Note: the PDK is modified. The flow below ran on IHP SG13G2 with a modified .lib file, in which the cells' delays, pin capacitances and power were randomly rescaled. The results are therefore not those of the original IHP SG13G2. The other PDK files (.lef, .gds, wire RC) are unchanged.

File: src/rtl/aer_event_encoder.sv
// AER event encoder: timestamps accepted spikes and queues them with
// timestep-boundary marker words in a first-word-fall-through FIFO.
//
// Ports:
//   clk, rst          clock, synchronous active-high reset
//   spike_in, addr_in spike request and neuron address from the handler
//   ack_out           combinational accept back to the handler
//   tick              one-cycle timestep strobe
//   ev_valid/ev_ready/ev_data  output event stream (valid/ready)
//   level             FIFO occupancy
//   ts_now            current timestep
//   marker_lost       sticky: a marker had to be discarded
module aer_event_encoder #(
    parameter int ADDR_W = 4,
    parameter int TS_W   = 8,
    parameter int DEPTH  = 4,
    localparam int W     = 1 + TS_W + ADDR_W,
    localparam int LW    = $clog2(DEPTH) + 1
) (
    input  logic              clk,
    input  logic              rst,
    input  logic              spike_in,
    input  logic [ADDR_W-1:0] addr_in,
    output logic              ack_out,
    input  logic              tick,
    output logic              ev_valid,
    input  logic              ev_ready,
    output logic [W-1:0]      ev_data,
    output logic [LW-1:0]     level,
    output logic [TS_W-1:0]   ts_now,
    output logic              marker_lost
);

    localparam int PW = $clog2(DEPTH);

    logic [W-1:0]      mem [DEPTH];
    logic [PW-1:0]     wr_ptr_q, wr_ptr_d;
    logic [PW-1:0]     rd_ptr_q, rd_ptr_d;
    logic [LW-1:0]     level_q, level_d;
    logic [TS_W-1:0]   ts_q, ts_d;
    logic              mk_pend_q, mk_pend_d;
    logic [TS_W-1:0]   mk_ts_q, mk_ts_d;
    logic              lost_q, lost_d;

    logic              full;
    logic              pop;
    logic              push;
    logic [W-1:0]      wdata;

    always_comb begin
        full    = (level_q == LW'(DEPTH));
        pop     = (level_q != '0) & ev_ready;
        ack_out = spike_in & ~full & ~mk_pend_q & ~tick & ~rst;

        push      = 1'b0;
        wdata     = {1'b0, ts_q, addr_in};
        mk_pend_d = mk_pend_q;
        mk_ts_d   = mk_ts_q;
        lost_d    = lost_q;
        ts_d      = tick ? ts_q + TS_W'(1) : ts_q;

        if (mk_pend_q) begin
            if (!full) begin
                push  = 1'b1;
                wdata = {1'b1, mk_ts_q, {ADDR_W{1'b0}}};
                // A tick in the same cycle queues behind the marker
                // that is leaving now, so nothing is lost.
                mk_pend_d = tick;
                if (tick) begin
                    mk_ts_d = ts_q;
                end
            end else if (tick) begin
                lost_d = 1'b1;
            end
        end else if (tick) begin
            if (!full) begin
                push  = 1'b1;
                wdata = {1'b1, ts_q, {ADDR_W{1'b0}}};
            end else begin
                mk_pend_d = 1'b1;
                mk_ts_d   = ts_q;
            end
        end else if (ack_out) begin
            push = 1'b1;
        end

        wr_ptr_d = push ? wr_ptr_q + PW'(1) : wr_ptr_q;
        rd_ptr_d = pop ? rd_ptr_q + PW'(1) : rd_ptr_q;

        level_d = level_q;
        if (push && !pop) begin
            level_d = level_q + LW'(1);
        end else if (pop && !push) begin
            level_d = level_q - LW'(1);
        end
    end

    always_ff @(posedge clk) begin
        if (rst) begin
            wr_ptr_q  <= '0;
            rd_ptr_q  <= '0;
            level_q   <= '0;
            ts_q      <= '0;
            mk_pend_q <= 1'b0;
            mk_ts_q   <= '0;
            lost_q    <= 1'b0;
        end else begin
            wr_ptr_q  <= wr_ptr_d;
            rd_ptr_q  <= rd_ptr_d;
            level_q   <= level_d;
            ts_q      <= ts_d;
            mk_pend_q <= mk_pend_d;
            mk_ts_q   <= mk_ts_d;
            lost_q    <= lost_d;
        end
    end

    // Storage is deliberately not reset.
    always_ff @(posedge clk) begin
        if (push && !rst) begin
            mem[wr_ptr_q] <= wdata;
        end
    end

    assign ev_valid    = (level_q != '0);
    assign ev_data     = mem[rd_ptr_q];
    assign level       = level_q;
    assign ts_now      = ts_q;
    assign marker_lost = lost_q;

endmodule

File: config.mk
export PLATFORM = ihp-sg13g2
export DESIGN_NAME = aer_event_encoder
export DESIGN_NICKNAME = d
export VERILOG_FILES = /design/src/rtl/aer_event_encoder.sv
export SDC_FILE = /design/constraint.sdc
export NUM_CORES = 1
export LEC_CHECK = 0
export BUFFER_PORTS_ARGS = -buffer_cell sg13g2_buf_2
export CORE_ASPECT_RATIO = 1.75
export CORE_MARGIN = 17
export CORE_UTILIZATION = 59
export DETAILED_ROUTE_END_ITERATION = 7
export LIB_FILES = /design/modified/sg13g2_stdcell_typ_1p20V_25C.lib
export MAX_ROUTING_LAYER = Metal4
export PLACE_DENSITY = 0.83
export SKIP_LAST_GASP = 1
export SYNTH_ARGS = -nofsm -noshare
export SYNTH_HDL_FRONTEND = slang
export SYNTH_SLANG_ARGS = --single-unit
export TNS_END_PERCENT = 30
File: constraint.sdc
create_clock -name clk -period 1.7 [get_ports clk]
set_input_delay 0.34 -clock clk [delete_from_list [all_inputs] [get_ports clk]]
set_output_delay 0.34 -clock clk [all_outputs]
set_load 0.1 [all_outputs]
File: ihp-sg13g2_excerpts/config.mk
# Excerpt of ihp-sg13g2/config.mk
# A value set with ?= is a default, which the design's own settings replace.
export DONT_USE_CELLS += \
sg13g2_lgcp_1 \
sg13g2_sighold \
sg13g2_slgcp_1 \
sg13g2_dfrbp_2
export CORE_MARGIN ?= 17.5
export PLACE_DENSITY ?= 0.65
export MIN_ROUTING_LAYER    ?= Metal2
export MAX_ROUTING_LAYER    ?= Metal5
File: ihp-sg13g2_excerpts/tech.lef
# Excerpt of ihp-sg13g2/lef/sg13g2_tech.lef
LAYER Metal2
  TYPE ROUTING ;
  DIRECTION VERTICAL ;
  PITCH 0.48 ;
  WIDTH 0.20 ;
END Metal2
LAYER Metal3
  TYPE ROUTING ;
  DIRECTION HORIZONTAL ;
  PITCH 0.42 ;
  WIDTH 0.20 ;
END Metal3
LAYER Metal4
  TYPE ROUTING ;
  DIRECTION VERTICAL ;
  PITCH 0.48 ;
  WIDTH 0.20 ;
END Metal4
LAYER Metal5
  TYPE ROUTING ;
  DIRECTION HORIZONTAL ;
  PITCH 0.42 ;
  WIDTH 0.20 ;
END Metal5
# Excerpt of ihp-sg13g2/lef/sg13g2_stdcell.lef
SITE CoreSite
  CLASS CORE ;
  SIZE 0.48 BY 3.78 ;
END CoreSite
File: ihp-sg13g2_excerpts/setRC.tcl
# Excerpt of ihp-sg13g2/setRC.tcl
# kohm/um and pF/um, for estimates until the routed wires are extracted.
set_layer_rc -layer Metal2 -resistance 2.53519E-03 -capacitance 1.69121E-04
set_layer_rc -layer Metal3 -resistance 1.54329E-03 -capacitance 1.82832E-04
set_layer_rc -layer Metal4 -resistance 6.31424E-04 -capacitance 1.66454E-04
set_layer_rc -layer Metal5 -resistance 6.84051E-04 -capacitance 8.57431E-05
set_wire_rc -signal -resistance 2.07259E-03 -capacitance 1.73072E-04
set_wire_rc -clock -resistance 2.48603E-03 -capacitance 1.44812E-04
File: ihp-sg13g2_excerpts/modified/cells.lib
/* modified .lib: these are not the original PDK's values */
/* Excerpt of the modified library that the flow read. It holds, for a selection of cell families,
   the type with the most instances after synthesis (run 1). Some cells of the worst setup path
   after synthesis (run 1) are included. Delay tables are given for some arcs of that path, cut to
   the rows and columns near its slews and loads. The other tables are samples, cut to their first
   index points. Everything else is left out. */
/* /design/modified/sg13g2_stdcell_typ_1p20V_25C.lib (modified) */
library (sg13g2_stdcell_typ_1p20V_25C) {
  delay_model : table_lookup;
  capacitive_load_unit (1,pf);
  leakage_power_unit : "1pW";
  time_unit : "1ns";
  voltage_unit : "1V";
  nom_voltage : 1.2;
  power_lut_template (POWER_7x7ds1) {
    variable_1 : input_transition_time;
    variable_2 : total_output_net_capacitance;
  }
  lu_table_template (TIMING_DELAY_7x7ds1) {
    variable_1 : input_net_transition;
    variable_2 : total_output_net_capacitance;
  }
  power_lut_template (passive_POWER_7x1ds1) {
    variable_1 : input_transition_time;
  }
  cell (sg13g2_a21oi_1) {
    area : 9.072;
    cell_leakage_power : 66.3967;
    pin (Y) {
      direction : "output";
      function : "!((A1*A2)+B1)";
      timing () {
        related_pin : "A1";
        timing_sense : negative_unate;
        timing_type : combinational;
        cell_rise (TIMING_DELAY_7x7ds1) {
          index_1 ("0.0186, 0.0966, 0.174");
          index_2 ("0.001, 0.0234");
          values ( \
            "0.0727108, 0.27699", \
            "0.112604, 0.327301", \
            "0.134442, 0.369601" \
          );
        }
      }
    }
    pin (A1) {
      direction : "input";
      capacitance : 0.00334545;
      rise_capacitance : 0.00331437;
      fall_capacitance : 0.00337653;
    }
    pin (A2) {
      direction : "input";
      capacitance : 0.00338493;
      rise_capacitance : 0.00343636;
      fall_capacitance : 0.00333351;
    }
    pin (B1) {
      direction : "input";
      capacitance : 0.0031949;
      rise_capacitance : 0.00327317;
      fall_capacitance : 0.00311665;
    }
  }
  cell (sg13g2_and2_1) {
    area : 9.072;
    cell_leakage_power : 74.3094;
    pin (X) {
      direction : "output";
      function : "(A*B)";
      timing () {
        related_pin : "A";
        timing_sense : positive_unate;
        timing_type : combinational;
        cell_rise (TIMING_DELAY_7x7ds1) {
          index_1 ("0.0186, 0.0966, 0.174");
          index_2 ("0.001, 0.0234, 0.039");
          values ( \
            "0.0861867, 0.175607, 0.232421", \
            "0.128033, 0.218719, 0.275434", \
            "0.155494, 0.247254, 0.304262" \
          );
        }
      }
    }
    pin (A) {
      direction : "input";
      capacitance : 0.00205947;
      rise_capacitance : 0.00206094;
      fall_capacitance : 0.002058;
    }
    pin (B) {
      direction : "input";
      capacitance : 0.00205426;
      rise_capacitance : 0.0020975;
      fall_capacitance : 0.00201102;
    }
  }
  cell (sg13g2_buf_1) {
    area : 7.2576;
    cell_leakage_power : 52.9522;
    pin (X) {
      direction : "output";
      function : "A";
      timing () {
        related_pin : "A";
        timing_sense : positive_unate;
        timing_type : combinational;
        cell_rise (TIMING_DELAY_7x7ds1) {
          index_1 ("0.0186, 0.0966");
          index_2 ("0.001, 0.0234");
          values ( \
            "0.0646112, 0.14991", \
            "0.107867, 0.193996" \
          );
        }
      }
    }
    pin (A) {
      direction : "input";
      capacitance : 0.00162964;
      rise_capacitance : 0.00165077;
      fall_capacitance : 0.00160852;
    }
  }
  cell (sg13g2_dfrbpq_1) {
    area : 48.9888;
    cell_leakage_power : 387.992;
    pin (Q) {
      direction : "output";
      function : "IQ";
      timing () {
        related_pin : "CLK";
        timing_sense : non_unate;
        timing_type : rising_edge;
        cell_rise (TIMING_DELAY_7x7ds1) {
          index_1 ("0.0186, 0.0966");
          index_2 ("0.108, 0.18");
          values ( \
            "0.374153, 0.537478", \
            "0.405299, 0.568728" \
          );
        }
      }
    }
    pin (CLK) {
      direction : "input";
      capacitance : 0.0025758;
      rise_capacitance : 0.0027615;
      fall_capacitance : 0.00235916;
      internal_power () {
        rise_power (passive_POWER_7x1ds1) {
          index_1 ("0.0186, 0.0966");
          values ( \
            "0.00839557, 0.00810198" \
          );
        }
      }
    }
    pin (D) {
      direction : "input";
      capacitance : 0.00132025;
      rise_capacitance : 0.00131086;
      fall_capacitance : 0.00132964;
    }
    pin (RESET_B) {
      direction : "input";
      capacitance : 0.00473059;
      rise_capacitance : 0.00473983;
      fall_capacitance : 0.00472289;
    }
    ff (IQ,IQN) {
      clear : "RESET_B'";
      clocked_on : "CLK";
      next_state : "D";
    }
  }
  cell (sg13g2_inv_1) {
    area : 5.4432;
    cell_leakage_power : 61.1131;
    pin (Y) {
      direction : "output";
      function : "!(A)";
      timing () {
        related_pin : "A";
        timing_sense : negative_unate;
        timing_type : combinational;
        cell_rise (TIMING_DELAY_7x7ds1) {
          index_1 ("0.0186, 0.0966");
          index_2 ("0.001, 0.0234");
          values ( \
            "0.0205647, 0.0848969", \
            "0.0398334, 0.127379" \
          );
        }
      }
    }
    pin (A) {
      direction : "input";
      capacitance : 0.00223661;
      rise_capacitance : 0.00227698;
      fall_capacitance : 0.00219625;
    }
  }
  cell (sg13g2_mux2_1) {
    area : 18.144;
    cell_leakage_power : 211.852;
    pin (X) {
      direction : "output";
      function : "(!S*A0)+(S*A1)";
      timing () {
        related_pin : "A0";
        timing_sense : positive_unate;
        timing_type : combinational;
        cell_rise (TIMING_DELAY_7x7ds1) {
          index_1 ("0.0186, 0.0966");
          index_2 ("0.001, 0.0234");
          values ( \
            "0.115866, 0.219437", \
            "0.16795, 0.272008" \
          );
        }
      }
      internal_power () {
        related_pin : "S";
        rise_power (POWER_7x7ds1) {
          index_1 ("0.0186, 0.0966, 0.174");
          index_2 ("0.001, 0.0234");
          values ( \
            "0.00798756, 0.00832249", \
            "0.00790718, 0.00822512", \
            "0.00787972, 0.00813536" \
          );
        }
      }
    }
    pin (A0) {
      direction : "input";
      capacitance : 0.00211322;
      rise_capacitance : 0.00214549;
      fall_capacitance : 0.00208094;
    }
    pin (A1) {
      direction : "input";
      capacitance : 0.0021923;
      rise_capacitance : 0.00222444;
      fall_capacitance : 0.00216016;
    }
    pin (S) {
      direction : "input";
      capacitance : 0.00383824;
      rise_capacitance : 0.00387341;
      fall_capacitance : 0.00380306;
    }
  }
  cell (sg13g2_nand2b_1) {
    area : 9.072;
    pin (Y) {
      direction : "output";
      function : "!(!A_N*B)";
      timing () {
        related_pin : "A_N";
        timing_sense : positive_unate;
        timing_type : combinational;
        cell_rise (TIMING_DELAY_7x7ds1) {
          index_1 ("0.3294, 0.6408");
          index_2 ("0.001, 0.0234");
          values ( \
            "0.170141, 0.256251", \
            "0.220199, 0.314058" \
          );
        }
      }
    }
    pin (A_N) {
      direction : "input";
      capacitance : 0.00213007;
      rise_capacitance : 0.00215849;
      fall_capacitance : 0.00210165;
    }
    pin (B) {
      direction : "input";
      capacitance : 0.0028741;
      rise_capacitance : 0.00298652;
      fall_capacitance : 0.00276169;
    }
  }
  cell (sg13g2_nand3_1) {
    area : 9.072;
    cell_leakage_power : 39.2332;
    pin (Y) {
      direction : "output";
      function : "!(A*B*C)";
    }
    pin (A) {
      direction : "input";
      capacitance : 0.00273578;
      rise_capacitance : 0.00276995;
      fall_capacitance : 0.00270161;
    }
    pin (B) {
      direction : "input";
      capacitance : 0.00285902;
      rise_capacitance : 0.00295916;
      fall_capacitance : 0.00275887;
    }
    pin (C) {
      direction : "input";
      capacitance : 0.00283021;
      rise_capacitance : 0.00294524;
      fall_capacitance : 0.00271519;
    }
  }
  cell (sg13g2_nor2_1) {
    area : 7.2576;
    pin (Y) {
      direction : "output";
      function : "!(A+B)";
      timing () {
        related_pin : "B";
        timing_sense : negative_unate;
        timing_type : combinational;
        cell_fall (TIMING_DELAY_7x7ds1) {
          index_1 ("0.0186, 0.0966, 0.174, 0.3294");
          index_2 ("0.001, 0.0234");
          values ( \
            "0.0309336, 0.103974", \
            "0.0609071, 0.168891", \
            "0.0769065, 0.217361", \
            "0.0971056, 0.289838" \
          );
        }
      }
    }
    pin (A) {
      direction : "input";
      capacitance : 0.00307109;
      rise_capacitance : 0.0030423;
      fall_capacitance : 0.00309987;
    }
    pin (B) {
      direction : "input";
      capacitance : 0.00294825;
      rise_capacitance : 0.0030227;
      fall_capacitance : 0.00287379;
    }
  }
  cell (sg13g2_nor2b_1) {
    area : 9.072;
    cell_leakage_power : 96.3909;
    pin (Y) {
      direction : "output";
      function : "!(A+!B_N)";
      internal_power () {
        related_pin : "B_N";
        rise_power (POWER_7x7ds1) {
          index_1 ("0.0186, 0.0966");
          index_2 ("0.001, 0.0234, 0.039");
          values ( \
            "0.00423486, 0.0043972, 0.00438561", \
            "0.00413817, 0.00434596, 0.00443689" \
          );
        }
      }
    }
    pin (A) {
      direction : "input";
      capacitance : 0.00295271;
      rise_capacitance : 0.00302735;
      fall_capacitance : 0.00287808;
    }
    pin (B_N) {
      direction : "input";
      capacitance : 0.00228859;
      rise_capacitance : 0.00231909;
      fall_capacitance : 0.0022581;
    }
  }
  cell (sg13g2_nor3_1) {
    area : 9.072;
    pin (Y) {
      direction : "output";
      function : "!(A+B+C)";
      timing () {
        related_pin : "A";
        timing_sense : negative_unate;
        timing_type : combinational;
        cell_rise (TIMING_DELAY_7x7ds1) {
          index_1 ("0.0966, 0.174");
          index_2 ("0.0648, 0.108");
          values ( \
            "0.939242, 1.47211", \
            "0.970249, 1.50324" \
          );
        }
      }
    }
    pin (A) {
      direction : "input";
      capacitance : 0.00304109;
      rise_capacitance : 0.00299983;
      fall_capacitance : 0.00308234;
    }
    pin (B) {
      direction : "input";
      capacitance : 0.00305248;
      rise_capacitance : 0.00304278;
      fall_capacitance : 0.0030622;
    }
    pin (C) {
      direction : "input";
      capacitance : 0.00292775;
      rise_capacitance : 0.00300594;
      fall_capacitance : 0.00284955;
    }
  }
  cell (sg13g2_o21ai_1) {
    area : 9.072;
    cell_leakage_power : 58.2544;
    pin (Y) {
      direction : "output";
      function : "!((A1+A2)*B1)";
      timing () {
        related_pin : "A1";
        timing_sense : negative_unate;
        timing_type : combinational;
        cell_rise (TIMING_DELAY_7x7ds1) {
          index_1 ("0.0186, 0.0966");
          index_2 ("0.001, 0.0234, 0.039");
          values ( \
            "0.0648363, 0.216918, 0.321054", \
            "0.0924879, 0.248351, 0.352762" \
          );
        }
      }
    }
    pin (A1) {
      direction : "input";
      capacitance : 0.00350641;
      rise_capacitance : 0.00360275;
      fall_capacitance : 0.00341008;
    }
    pin (A2) {
      direction : "input";
      capacitance : 0.00347422;
      rise_capacitance : 0.00366864;
      fall_capacitance : 0.00327981;
    }
    pin (B1) {
      direction : "input";
      capacitance : 0.00333802;
      rise_capacitance : 0.0034316;
      fall_capacitance : 0.00324443;
    }
  }
  cell (sg13g2_or3_1) {
    area : 12.7008;
    cell_leakage_power : 68.2769;
    pin (X) {
      direction : "output";
      function : "(A+B+C)";
      timing () {
        related_pin : "A";
        timing_sense : positive_unate;
        timing_type : combinational;
        cell_rise (TIMING_DELAY_7x7ds1) {
          index_1 ("0.0186, 0.0966, 0.174");
          index_2 ("0.001, 0.0234");
          values ( \
            "0.0781132, 0.159958", \
            "0.127585, 0.209907", \
            "0.161219, 0.244863" \
          );
        }
      }
    }
    pin (A) {
      direction : "input";
      capacitance : 0.0028796;
      rise_capacitance : 0.00289134;
      fall_capacitance : 0.00286786;
    }
    pin (B) {
      direction : "input";
      capacitance : 0.00280567;
      rise_capacitance : 0.00284646;
      fall_capacitance : 0.00276488;
    }
    pin (C) {
      direction : "input";
      capacitance : 0.00266742;
      rise_capacitance : 0.00277432;
      fall_capacitance : 0.00256053;
    }
  }
  cell (sg13g2_tiehi) {
    area : 7.2576;
    cell_leakage_power : 32.517;
    pin (L_HI) {
      direction : "output";
      function : "1";
    }
  }
  cell (sg13g2_xor2_1) {
    area : 14.5152;
    cell_leakage_power : 90.5603;
    pin (X) {
      direction : "output";
      function : "(A^B)";
      timing () {
        related_pin : "A";
        timing_sense : non_unate;
        timing_type : combinational;
        cell_rise (TIMING_DELAY_7x7ds1) {
          index_1 ("0.0186, 0.0966, 0.174");
          index_2 ("0.001, 0.0234, 0.039");
          values ( \
            "0.0552026, 0.179227, 0.264171", \
            "0.0820992, 0.210341, 0.295561", \
            "0.098559, 0.236532, 0.322466" \
          );
        }
      }
    }
    pin (A) {
      direction : "input";
      capacitance : 0.00528565;
      rise_capacitance : 0.00534856;
      fall_capacitance : 0.00522273;
    }
    pin (B) {
      direction : "input";
      capacitance : 0.00472476;
      rise_capacitance : 0.00479943;
      fall_capacitance : 0.00465009;
    }
  }
}
# results with the modified .lib
; Word level (Yosys, flattened, before mapping)
; Memory sizes are Yosys's and may differ from the RTL's. A register that Yosys moved wholly into a read port is not among the register bits.
; Index checks and enable logic that the tools add are counted.
[totals]
register_bits = 25
ram_bits = 52
inputBits = 9
out_inout_bits = 27
wordCells = 60
n_memories = 1
[memory_table]
columns = memory, words, width, read_ports, rd_ports_with_merged_regs, write_ports, line
row1 = mem, 4, 13, 1, 1, 1, 36  ; logic [W-1:0] mem [DEPTH];
[classes]
addsub = 5
eq_ne = 2
n_mux = 23
bitwise = 9
n_reduce_logical = 13
[ops]
columns = operator, n
row1 = $mux W13, 4
row2 = $mux W8, 5
row3 = $mux W1, 10
row4 = $add A8 B1 Y8 const B, 1
row5 = $reduce_bool A2 Y1, 4
row6 = $mux W3, 2
row7 = $and A1 B1 Y1, 5
row8 = $add A2 B1 Y2 const B, 2
row9 = $mux W2, 2
row10 = $not A1 Y1, 4
row11 = $reduce_and A4 Y1, 1
row12 = $add A3 B1 Y3 const B, 1
row13 = $eq A3 B3 Y1 const B, 1
row14 = $logic_and A1 B1 Y1, 3
row15 = $logic_not A1 Y1, 3
row16 = $reduce_and A3 Y1, 1
row17 = $reduce_bool A3 Y1, 1
row18 = $sub A3 B1 Y3 const B, 1
row19 = $ne A2 B2 Y1 const B, 1

; Logic depth before layout (Yosys ltp)
; Gate-level depths: netlist (run 1).
[logic_depth]
ltp_word = 13
depth_mapped = 6
depth_no_buf = 4

; Worst setup path before layout (run 1)
; No wires, ideal clock.
[synth_timing]
path_kind = register -> output
startpoint = register level_q[0] (netlist: level[0])
endpoint = output port ack_out
t_arrival_ns = 2.168
required_ns = 1.360
path_slack_ns = -0.808
stages_incl_launch_ff = 4
path_buffers = 0
cell_sequence = dfrbpq_1 > nand2b_1 > nor2_1 > nor3_1
[synth_via]
elab_chain_len = 6
[synth_lines]
columns = item, line
row1 = "start, declared", 39  ; logic [LW-1:0] level_q, level_d;
row2 = "start signal, assigned", 110  ; level_q <= level_d;
row3 = $eq A3 B3 Y1, 51  ; full = (level_q == LW'(DEPTH));
row4 = $not A1 Y1, 53  ; ack_out = spike_in & ~full & ~mk_pend_q & ~tick & ~rst;
row5 = $and A1 B1 Y1 (4 in a row), 53
row6 = "end, declared", 24  ; output logic ack_out,
; Every way passes these cells.

; The excerpt's cells in the synthesized netlist (run 1)
[synth_cells_by_type]
columns = cell_type, n, area_um2
row1 = dfrbpq_1, 79, 3870.1
row2 = mux2_1, 64, 1161.2
row3 = nor2b_1, 21, 190.5
row4 = nor2_1, 15, 108.9
row5 = xor2_1, 9, 130.6
row6 = nand3_1, 8, 72.6
row7 = o21ai_1, 8, 72.6
row8 = buf_1, 8, 58.1
row9 = a21oi_1, 7, 63.5
row10 = and2_1, 5, 45.4
row11 = inv_1, 5, 27.2
row12 = nand2b_1, 4, 36.3
row13 = nor3_1, 4, 36.3
row14 = or3_1, 2, 25.4
row15 = tiehi, 1, 7.3
row16 = types not in the excerpt (21), 55, 1021.5
row17 = total, 295, 6927.3

; Cell delays on the worst setup path before layout (run 1)
; No wires, ideal clock.
[synth_launch]
path_kind = register -> output
launch_clk_at_ns = 0.0000
[synth_arcs]
columns = cell_type, arc, edges, input_slew_ns, output_load_pF, arc_delay_ns, out_arrival_ns
row1 = dfrbpq_1, CLK->Q, rise->rise, 0.0000, 0.1193, 0.3923, 0.3923
row2 = nand2b_1, A_N->Y, rise->rise, 0.3999, 0.0168, 0.2434, 0.6358
row3 = nor2_1, B->Y, rise->fall, 0.1660, 0.0139, 0.1541, 0.7898
row4 = nor3_1, A->Y, fall->rise, 0.1093, 0.1000, 1.3785, 2.1684
[synth_path_end]
t_arrival_ns = 2.1684
required_ns = 1.3600
path_slack_ns = -0.8084

# results with the modified .lib
==> results.yml, run 1 <==
cts:
  cts_made_buffers: 17
  cts_setup_buffers: 0
  clkSlewWorstSetupHoldPaths_ps: 40
  ctsHtreeMaxLevel: 4
  clockBufferDepth: 2
  cts_tree: "built"
  cts_sinks: 79
  worstSkewPairLatency_ps: 340
  cts_root_buf: "buf_8"
  hold_buffers: 0
power:
  power_frac_seq_pct: 44.3
  leakagePower_nw: 140
  combPwrFrac_pct: 12.7
  pwr_density_cell_nw_per_um2: 569
  swShare_pct: 19.3
  totalPowerFinal_mw: 4.97
  clkPwrFrac_pct: 43.0
  internal_power_mw: 4.01
  power.switching_mw: 0.958
  ir_drop_uv: 12400
global_routing:
  grt_pass1_vias: 2638
  antenna_found_initial: 0
  grt_max_degree: 17
  grt_usage_pct: 10.8
  grt_pass1_wl_um: 17300
  grt_overflow: 0
synthesis:
  yosysSeqAreaShare_pct: 55.9
  synth.distinct_cells: 36
  avgSynthCellArea_um2: 23.5
  synth_cells: 295
  synthTopCellsByArea: "dfrbpq_1 (56%), mux2_1 (17%), mux4_1 (7.2%), nor2b_1 (2.8%), xor2_1 (1.9%)"
  synth-main-ff-cell: "dfrbpq_1"
  synth_top_area_share_pct: 55.9
  synth_top_area_cell: "dfrbpq_1"
  yosys_warnings: 1
  ys_ff_latch: 79
  synth_area_um2: 6930
status:
  violations: "fanout limit"
  status: "finished, violations left"
critical_path:
  arrival_ps: 1350
  endpoint_kind: "output pin"
  worstSetupStartpointType: "register"
  cp_max_fo: 8
  crit_required_ps: 1360
  critical_path_class: "reg2out"
timing:
  fin_crit_sh_pct: 99.2
  clock_skew_ps: 5.32
  maxSlewViolCount: 0
  rsz0062_at_grt: "true"
  worst_pin_slew_ps: 362
  drv_fanout: 1
  final.setup.tns_ps: 0
  maxSlewHeadroom_pct: 85.6
  setup_viol: 0
  min_period_ps: 1690
  holdWs_ps: 276
  fmax_mhz: 593
  setup_ws_ps: 14.1
  hold_viol_final: 0
drt:
  routed_wl_um: 10600
  ant_nets: 0
  num_vias: 2434
  wire_per_inst_um: 23.8
  drt_iter0_markers: 99
  first_pass_iters: 4
  drc_errors: 0
  avgViaCountPerCell: 5.47
placement:
  dp_slack_ps: 118
  io_buffers: 35
  placedCellCount: 413
  dpl_cell_area_um2: 7770
  dp_hpwl_um: 7870
  place.gp.congestion: 0.582
layout:
  fin_area_um2: 8730
  drive_gt1_share_pct: 15.7
  nNetsFinal: 441
  diodes: 0
  area_delta_synth_final_pct: 26.0
  fin_util_pct: 76.5
  fin_cells: 445
floorplanning:
  nWellTaps: 0
  die_y_um: 177
  ios: 36
  rows: 37
  core_region_area_um2: 11400
  dieArea_um2: 20600
  start_util_pct: 60.7
  die_w_um: 116
flow_run:
  max-cap-violations: 0
min_path:
  hold_class: "reg2reg"
## kinds of logic after synthesis
logic type / synth area share, %
DFF: 55.9
and+or+nand+nor: 10.3
muxes: 23.9
buffers and inverters: 3.98
AOI/OAI and AO/OA: 3.30
xor gates and xnor gates: 2.51
other: 0.105
## power groups by stage
stage	logic, mW	registers [mW]	clock network, mW
2_1_floorplan	0.487	2.21	0
3_3_place_gp	0.579	2.22	0
3_5_place_dp	0.585	2.22	0
4_1_cts	0.614	2.20	2.16
5_1_grt	0.667	2.22	2.24
6_report	0.631	2.20	2.14
## final cells by class
type                    count  area [µm²]
repair buffers             60         595
flip-flops and latches     79        3880
multi-input cells         189        2780
clock buffers              32         865
inverters                   6        34.5
fillers                   463        2690
tie cells                  79         573
## state kept, by name, summed over array words and instances, names as in the netlist, named ones only
| name | cells |
|---|---|
| mem | 52 |
| ts_now | 8 |
| mk_ts_q | 8 |
| rd_ptr_q | 2 |
| mk_pend_q | 1 |
| marker_lost | 1 |
| level | 3 |
| wr_ptr_q | 2 |
## synthesized netlist by cell type (4+ instances only)
library cell / count
nor3_1: 4
buf_1: 8
xor2_1: 9
nand2_1: 6
mux2_1: 64
nor2_1: 15
inv_1: 5
a21oi_1: 7
dfrbpq_1: 79
buf_2: 5
mux4_1: 13
nand3_1: 8
o21ai_1: 8
and2_1: 5
nor2b_1: 21
buf_8: 4
nand2b_1: 4
## worst paths after layout
kind	cells after the start	end	slack, ps	start
max	3	ev_data[1]	10	register
min	2	mem[0][12]$_DFFE_PP_	280	mem[0][12]$_DFFE_PP_
max reg2reg	6	mem[0][7]$_DFFE_PP_	160	level[0]$_SDFFE_PP0P_
min reg2reg	2	mem[0][12]$_DFFE_PP_	280	mem[0][12]$_DFFE_PP_
## layer usage
metal	track usage, %	wire length (µm)	vias to the layer above	part of all wire [%]
Metal1	-	-	1330	-
Metal3	9.97	3980	52	37
Metal4	0.283	349	0	3.3
Metal2	22.5	6280	1052	59
Metal5	-	0	-	0
## worst max-delay path, stage by stage (launching register included)
cell and delay (ps):
dfrbpq_2 240, buf_4 200, mux4_1 360, buf_4 200
## cells in the final DEF, fill, tap and decap left out, types with 2 or more instances in the layout
master	instances
tiehi	79
nand4_1	3
nand2_1	6
nor2_1	15
nand3_1	8
xnor2_1	3
and4_1	2
buf_4	9
a21o_1	3
xor2_1	9
nand2b_1	4
and2_1	5
buf_8	4
buf_2	29
a21oi_2	2
mux2_1	64
nor3_1	3
dfrbpq_1	75
inv_1	5
dfrbpq_2	4
mux4_1	13
buf_1	34
o21ai_1	8
or3_1	2
a21oi_1	7
nor2b_1	21
buf_16	16
## repair_timing
action | in CTS | in global routing
cloned | 0 | 0
setup endpoints to repair | 13 | 9
resized for setup | 11 | 7
Power figures use the tool's default switching activity.
==> run 2: changes to the inputs <==
--- a/config.mk
+++ b/config.mk
@@ -8,11 +8,11 @@
 export BUFFER_PORTS_ARGS = -buffer_cell sg13g2_buf_2
 export CORE_ASPECT_RATIO = 1.75
 export CORE_MARGIN = 17
-export CORE_UTILIZATION = 59
+export CORE_UTILIZATION = 53
 export DETAILED_ROUTE_END_ITERATION = 7
 export LIB_FILES = /design/modified/sg13g2_stdcell_typ_1p20V_25C.lib
 export MAX_ROUTING_LAYER = Metal4
-export PLACE_DENSITY = 0.83
+export PLACE_DENSITY = 0.79
 export SKIP_LAST_GASP = 1
 export SYNTH_ARGS = -nofsm -noshare
 export SYNTH_HDL_FRONTEND = slang
==> constraint.sdc (replaced) <==
create_clock -name clk -period 1.4 [get_ports clk]
set_input_delay 0.28 -clock clk [delete_from_list [all_inputs] [get_ports clk]]
set_output_delay 0.28 -clock clk [all_outputs]
set_load 0.1 [all_outputs]
# results with the modified .lib
==> results.yml, run 2 (synthesized netlist as in run 1, its figures left out) <==
status:
  status: "finished, violations left"
  violations: "fanout limit, setup timing"
critical_path:
  reg2reg_depth: 6
  endpoint_kind: "output pin"
  rrSetupSlack_ps: 70
  worstSetupStartpointType: "register"
  critical_path_class: "reg2out"
  arrival_ps: 1220
  cp_max_fo: 6
  crit_required_ps: 1120
timing:
  rsz0062_at_grt: "true"
  clock_skew_ps: 6.97
  worst_pin_slew_ps: 327
  setup_ws_ps: -104
  fmax_mhz: 665
  min_period_ps: 1500
  fin_crit_sh_pct: 107
  hold_viol_final: 0
  drv_fanout: 1
  maxSlewViolCount: 0
  maxSlewHeadroom_pct: 87.0
  setup_viol: 14
  holdWs_ps: 273
drt:
  first_pass_iters: 4
  routed_wl_um: 10800
  wire_per_inst_um: 22.9
  drt_iter0_markers: 110
  avgViaCountPerCell: 5.37
  ant_nets: 0
  drc_errors: 0
  num_vias: 2533
floorplanning:
  nWellTaps: 0
  ios: 36
  die_y_um: 185
  die_w_um: 120
  start_util_pct: 54.7
  core_region_area_um2: 12700
  rows: 39
  dieArea_um2: 22300
placement:
  dp_hpwl_um: 8100
  place.gp.congestion: 0.584
  io_buffers: 35
power:
  ir_drop_uv: 9840
  pwr_density_cell_nw_per_um2: 667
  internal_power_mw: 4.95
  totalPowerFinal_mw: 6.12
  swShare_pct: 19.1
  power_frac_seq_pct: 43.6
  leakagePower_nw: 176
  power.switching_mw: 1.17
  clkPwrFrac_pct: 42.2
  combPwrFrac_pct: 14.1
cts:
  cts_made_buffers: 17
  clkSlewWorstSetupHoldPaths_ps: 40
  cts_root_buf: "buf_8"
  cts_sinks: 79
  ctsHtreeMaxLevel: 4
  worstSkewPairLatency_ps: 340
  clockBufferDepth: 2
  cts_tree: "built"
global_routing:
  grt_usage_pct: 10.1
  grt_max_degree: 17
  grt_pass1_vias: 2728
  grt_overflow: 0
  antenna_found_initial: 0
  grt_pass1_wl_um: 17800
flow_run:
  max-cap-violations: 0
layout:
  diodes: 0
  fillers: 524
  area_delta_synth_final_pct: 32.4
  final_common_cell: "tiehi"
  drive_gt1_share_pct: 18.4
  regMostFlops: "mem"
  largest_reg_flops: 52
  layout_common_cells: "tiehi (79), dfrbpq_1 (74), mux2_1 (64)"
  nNetsFinal: 468
min_path:
  min_path_cells: 2
  hold_class: "reg2reg"
## run 2: cell types whose count changed in the layout (fill, tap and decap cells not counted)
cell,delta
buf_1,+13
buf_2,+3
buf_4,-6
buf_8,+17
dfrbpq_1,-1
dfrbpq_2,+1
nand2b_1,-1
nand2b_2,+1
nor2_1,-1
nor2_2,+1
## run 2: metal layers
metal | up-vias | global-route usage [%] | routed length, µm
Metal1 | 1381 | - | -
Metal2 | 1111 | 20.4 | 6470
Metal5 | - | - | 0
Metal4 | 0 | 0 | 274
Metal3 | 41 | 9.91 | 4080
## run 2: stage by stage
step | area, µm² | instances | util [%] | setup TNS (ps) | setup WS, ps
6_report | 9170 | 472 | 72.4 | -928 | -104
5_1_grt | 9170 | 472 | 72.4 | -2020 | -175
4_1_cts | 9020 | 467 | 71.2 | -1670 | -137
3_5_place_dp | 7940 | 434 | 62.7 | -2040 | -103
3_3_place_gp | 7940 | 434 | 62.7 | -1280 | -74.9
2_1_floorplan | 7550 | 373 | - | -240 | -201
## run 2: power by group through the flow
| stage | Combinational, mW | Sequential [mW] | Clock [mW] |
|---|---|---|---|
| 3_5_place_dp | 0.731 | 2.70 | 0 |
| 3_3_place_gp | 0.720 | 2.69 | 0 |
| 6_report | 0.865 | 2.67 | 2.58 |
| 4_1_cts | 0.810 | 2.67 | 2.63 |
| 5_1_grt | 0.915 | 2.69 | 2.73 |
| 2_1_floorplan | 0.602 | 2.68 | 0 |
## run 2: timing repair
| item | in CTS | in global routing |
|---|---|---|
| endpoints found under the setup margin | 15 | 57 |
| hold buffers | 0 | 0 |
| gates resized for setup | 29 | 17 |
| gates cloned | 0 | 0 |
| pin swaps | 0 | 3 |
| setup buffers | 1 | 5 |
## run 2: cell type report
| cell class | count | area [µm²] | area share (%) |
|---|---|---|---|
| sequential | 79 | 3880 | 42.3 |
| multi-input combinational | 189 | 2790 | 30.4 |
| timing repair buffer | 87 | 1030 | 11.2 |
| clock buffer | 32 | 865 | 9.43 |
| tie | 79 | 573 | 6.25 |
| inverter | 6 | 34.5 | 0.376 |
## run 2: path summary, 6_finish.rpt
kind | startpoint | end
worst max-delay path | register | ev_data[6]
worst min register to register | mem[0][12]$_DFFE_PP_ | mem[0][12]$_DFFE_PP_
worst max register to register | level[2]$_SDFFE_PP0P_ | mem[3][7]$_DFFE_PP_
worst min-delay path | mem[0][12]$_DFFE_PP_ | mem[0][12]$_DFFE_PP_
## run 2: critical path: stages (launching register included)
cell and delay [ps]:
dfrbpq_2 210, buf_8 130, mux4_1 370, buf_8 180
==> run 3: changes to the inputs <==
--- a/config.mk
+++ b/config.mk
@@ -5,9 +5,9 @@
 export SDC_FILE = /design/constraint.sdc
 export NUM_CORES = 1
 export LEC_CHECK = 0
-export BUFFER_PORTS_ARGS = -buffer_cell sg13g2_buf_2
+export BUFFER_PORTS_ARGS = -buffer_cell sg13g2_buf_1
 export CORE_ASPECT_RATIO = 1.75
-export CORE_MARGIN = 17
+export CORE_MARGIN = 18
 export CORE_UTILIZATION = 53
 export DETAILED_ROUTE_END_ITERATION = 7
 export LIB_FILES = /design/modified/sg13g2_stdcell_typ_1p20V_25C.lib
# results with the modified .lib
==> results.yml, run 3 (synthesized netlist as in run 1, its figures left out) <==
floorplanning:
  rows: 39
  dieArea_um2: 22900
  ios: 36
  core_region_area_um2: 12700
  die_w_um: 122
  nWellTaps: 0
  start_util_pct: 54.7
  die_y_um: 187
layout:
  diodes: 0
  nNetsFinal: 461
  area_delta_synth_final_pct: 31.2
  regMostFlops: "mem"
  drive_gt1_share_pct: 14.2
  layout_common_cells: "tiehi (79), dfrbpq_1 (74), mux2_1 (63)"
  fin_util_pct: 71.8
  fin_area_um2: 9090
  largest_reg_flops: 52
  final_common_cell: "tiehi"
critical_path:
  arrival_ps: 1210
  reg2reg_depth: 6
  critical_path_class: "reg2out"
  endpoint_kind: "output pin"
  crit_required_ps: 1120
  cp_max_fo: 4
  worstSetupStartpointType: "register"
global_routing:
  grt_usage_pct: 9.65
  grt_pass1_vias: 2708
  antenna_found_initial: 0
  grt_overflow: 0
  grt_max_degree: 17
  grt_pass1_wl_um: 17600
timing:
  maxSlewViolCount: 0
  worst_pin_slew_ps: 550
  setup_viol: 14
  drv_fanout: 1
  final.setup.tns_ps: -668
  min_period_ps: 1490
  fmax_mhz: 670
  maxSlewHeadroom_pct: 78.1
  clock_skew_ps: 4.87
  hold_viol_final: 0
  fin_crit_sh_pct: 107
  rsz0062_at_grt: "true"
  setup_ws_ps: -92.0
cts:
  clkSlewWorstSetupHoldPaths_ps: 40
  cts_tree: "built"
  cts_made_buffers: 17
  ctsHtreeMaxLevel: 4
  clockBufferDepth: 2
  cts_sinks: 79
  worstSkewPairLatency_ps: 340
  hold_buffers: 0
  cts_root_buf: "buf_8"
power:
  totalPowerFinal_mw: 6.12
  pwr_density_cell_nw_per_um2: 673
  ir_drop_uv: 5090
  leakagePower_nw: 177
placement:
  dp_hpwl_um: 8050
  dpl_cell_area_um2: 7880
  dp_slack_ps: -7.72
  place.gp.congestion: 0.573
  io_buffers: 35
drt:
  ant_nets: 0
  top_layer: "Metal4"
  wl_metal2_um: 6440
  wire_per_inst_um: 22.9
  routed_wl_um: 10600
  routed-wl-metal3_um: 4030
  first_pass_iters: 4
  dr_wl_metal4_um: 164
  drt_iter0_markers: 106
  num_vias: 2491
  drc_errors: 0
  avgViaCountPerCell: 5.36
min_path:
  min_path_cells: 2
  hold_class: "reg2reg"
status:
  status: "finished, violations left"
  violations: "fanout limit, setup timing"
flow_run:
  max-cap-violations: 0
[run 3: worst paths after layout]
check / startpoint / to / slack [ps]
setup reg to reg: level[0]$_SDFFE_PP0P_ / mem[0][0]$_DFFE_PP_ / 100
hold / removal: mem[0][12]$_DFFE_PP_ / mem[0][12]$_DFFE_PP_ / 250
hold reg to reg: mem[0][12]$_DFFE_PP_ / mem[0][12]$_DFFE_PP_ / 250
setup / recovery: register / ev_data[6] / -90
[run 3: metal layers]
metal	vias up	global-route usage, %
Metal1	1373	-
Metal4	0	0.0604
Metal5	-	-
Metal3	28	9.48
Metal2	1090	19.5
[run 3: power breakdown]
part	internal, mW	switching [mW]	total, mW
sequential	2.57	0.0953	2.67
combinational	0.418	0.439	0.858
clock	1.95	0.635	2.59
total	4.95	1.17	6.12
[run 3: cell type report]
cell class	count	area [µm²]
Clock buffer	32	865
Fill cell	539	3570
Inverter	6	34.5
Multi-Input combinational cell	189	2790
Sequential cell	79	3880
Tie cell	79	573
Timing Repair Buffer	80	947
[run 3: worst max-delay path: stages (launching register included)]
cell	delay [ps]
dfrbpq_2	200
buf_16	120
mux4_1	370
buf_8	180
[run 3: what timing repair did]
| action | 4_1_cts | 5_1_grt |
|---|---|---|
| hold endpoints to repair | 0 | 0 |
| resized for setup | 35 | 14 |
| pin swaps | 0 | 1 |
| setup endpoints to repair | 16 | 58 |
| setup buffers | 0 | 2 |
[run 3: per-stage QoR]
step                std cells  hold slack (ps)
CTS                       463              255
floorplan                 373              228
detailed placement        431              246
global placement          431              241
finish                    465              253
global route              465              283
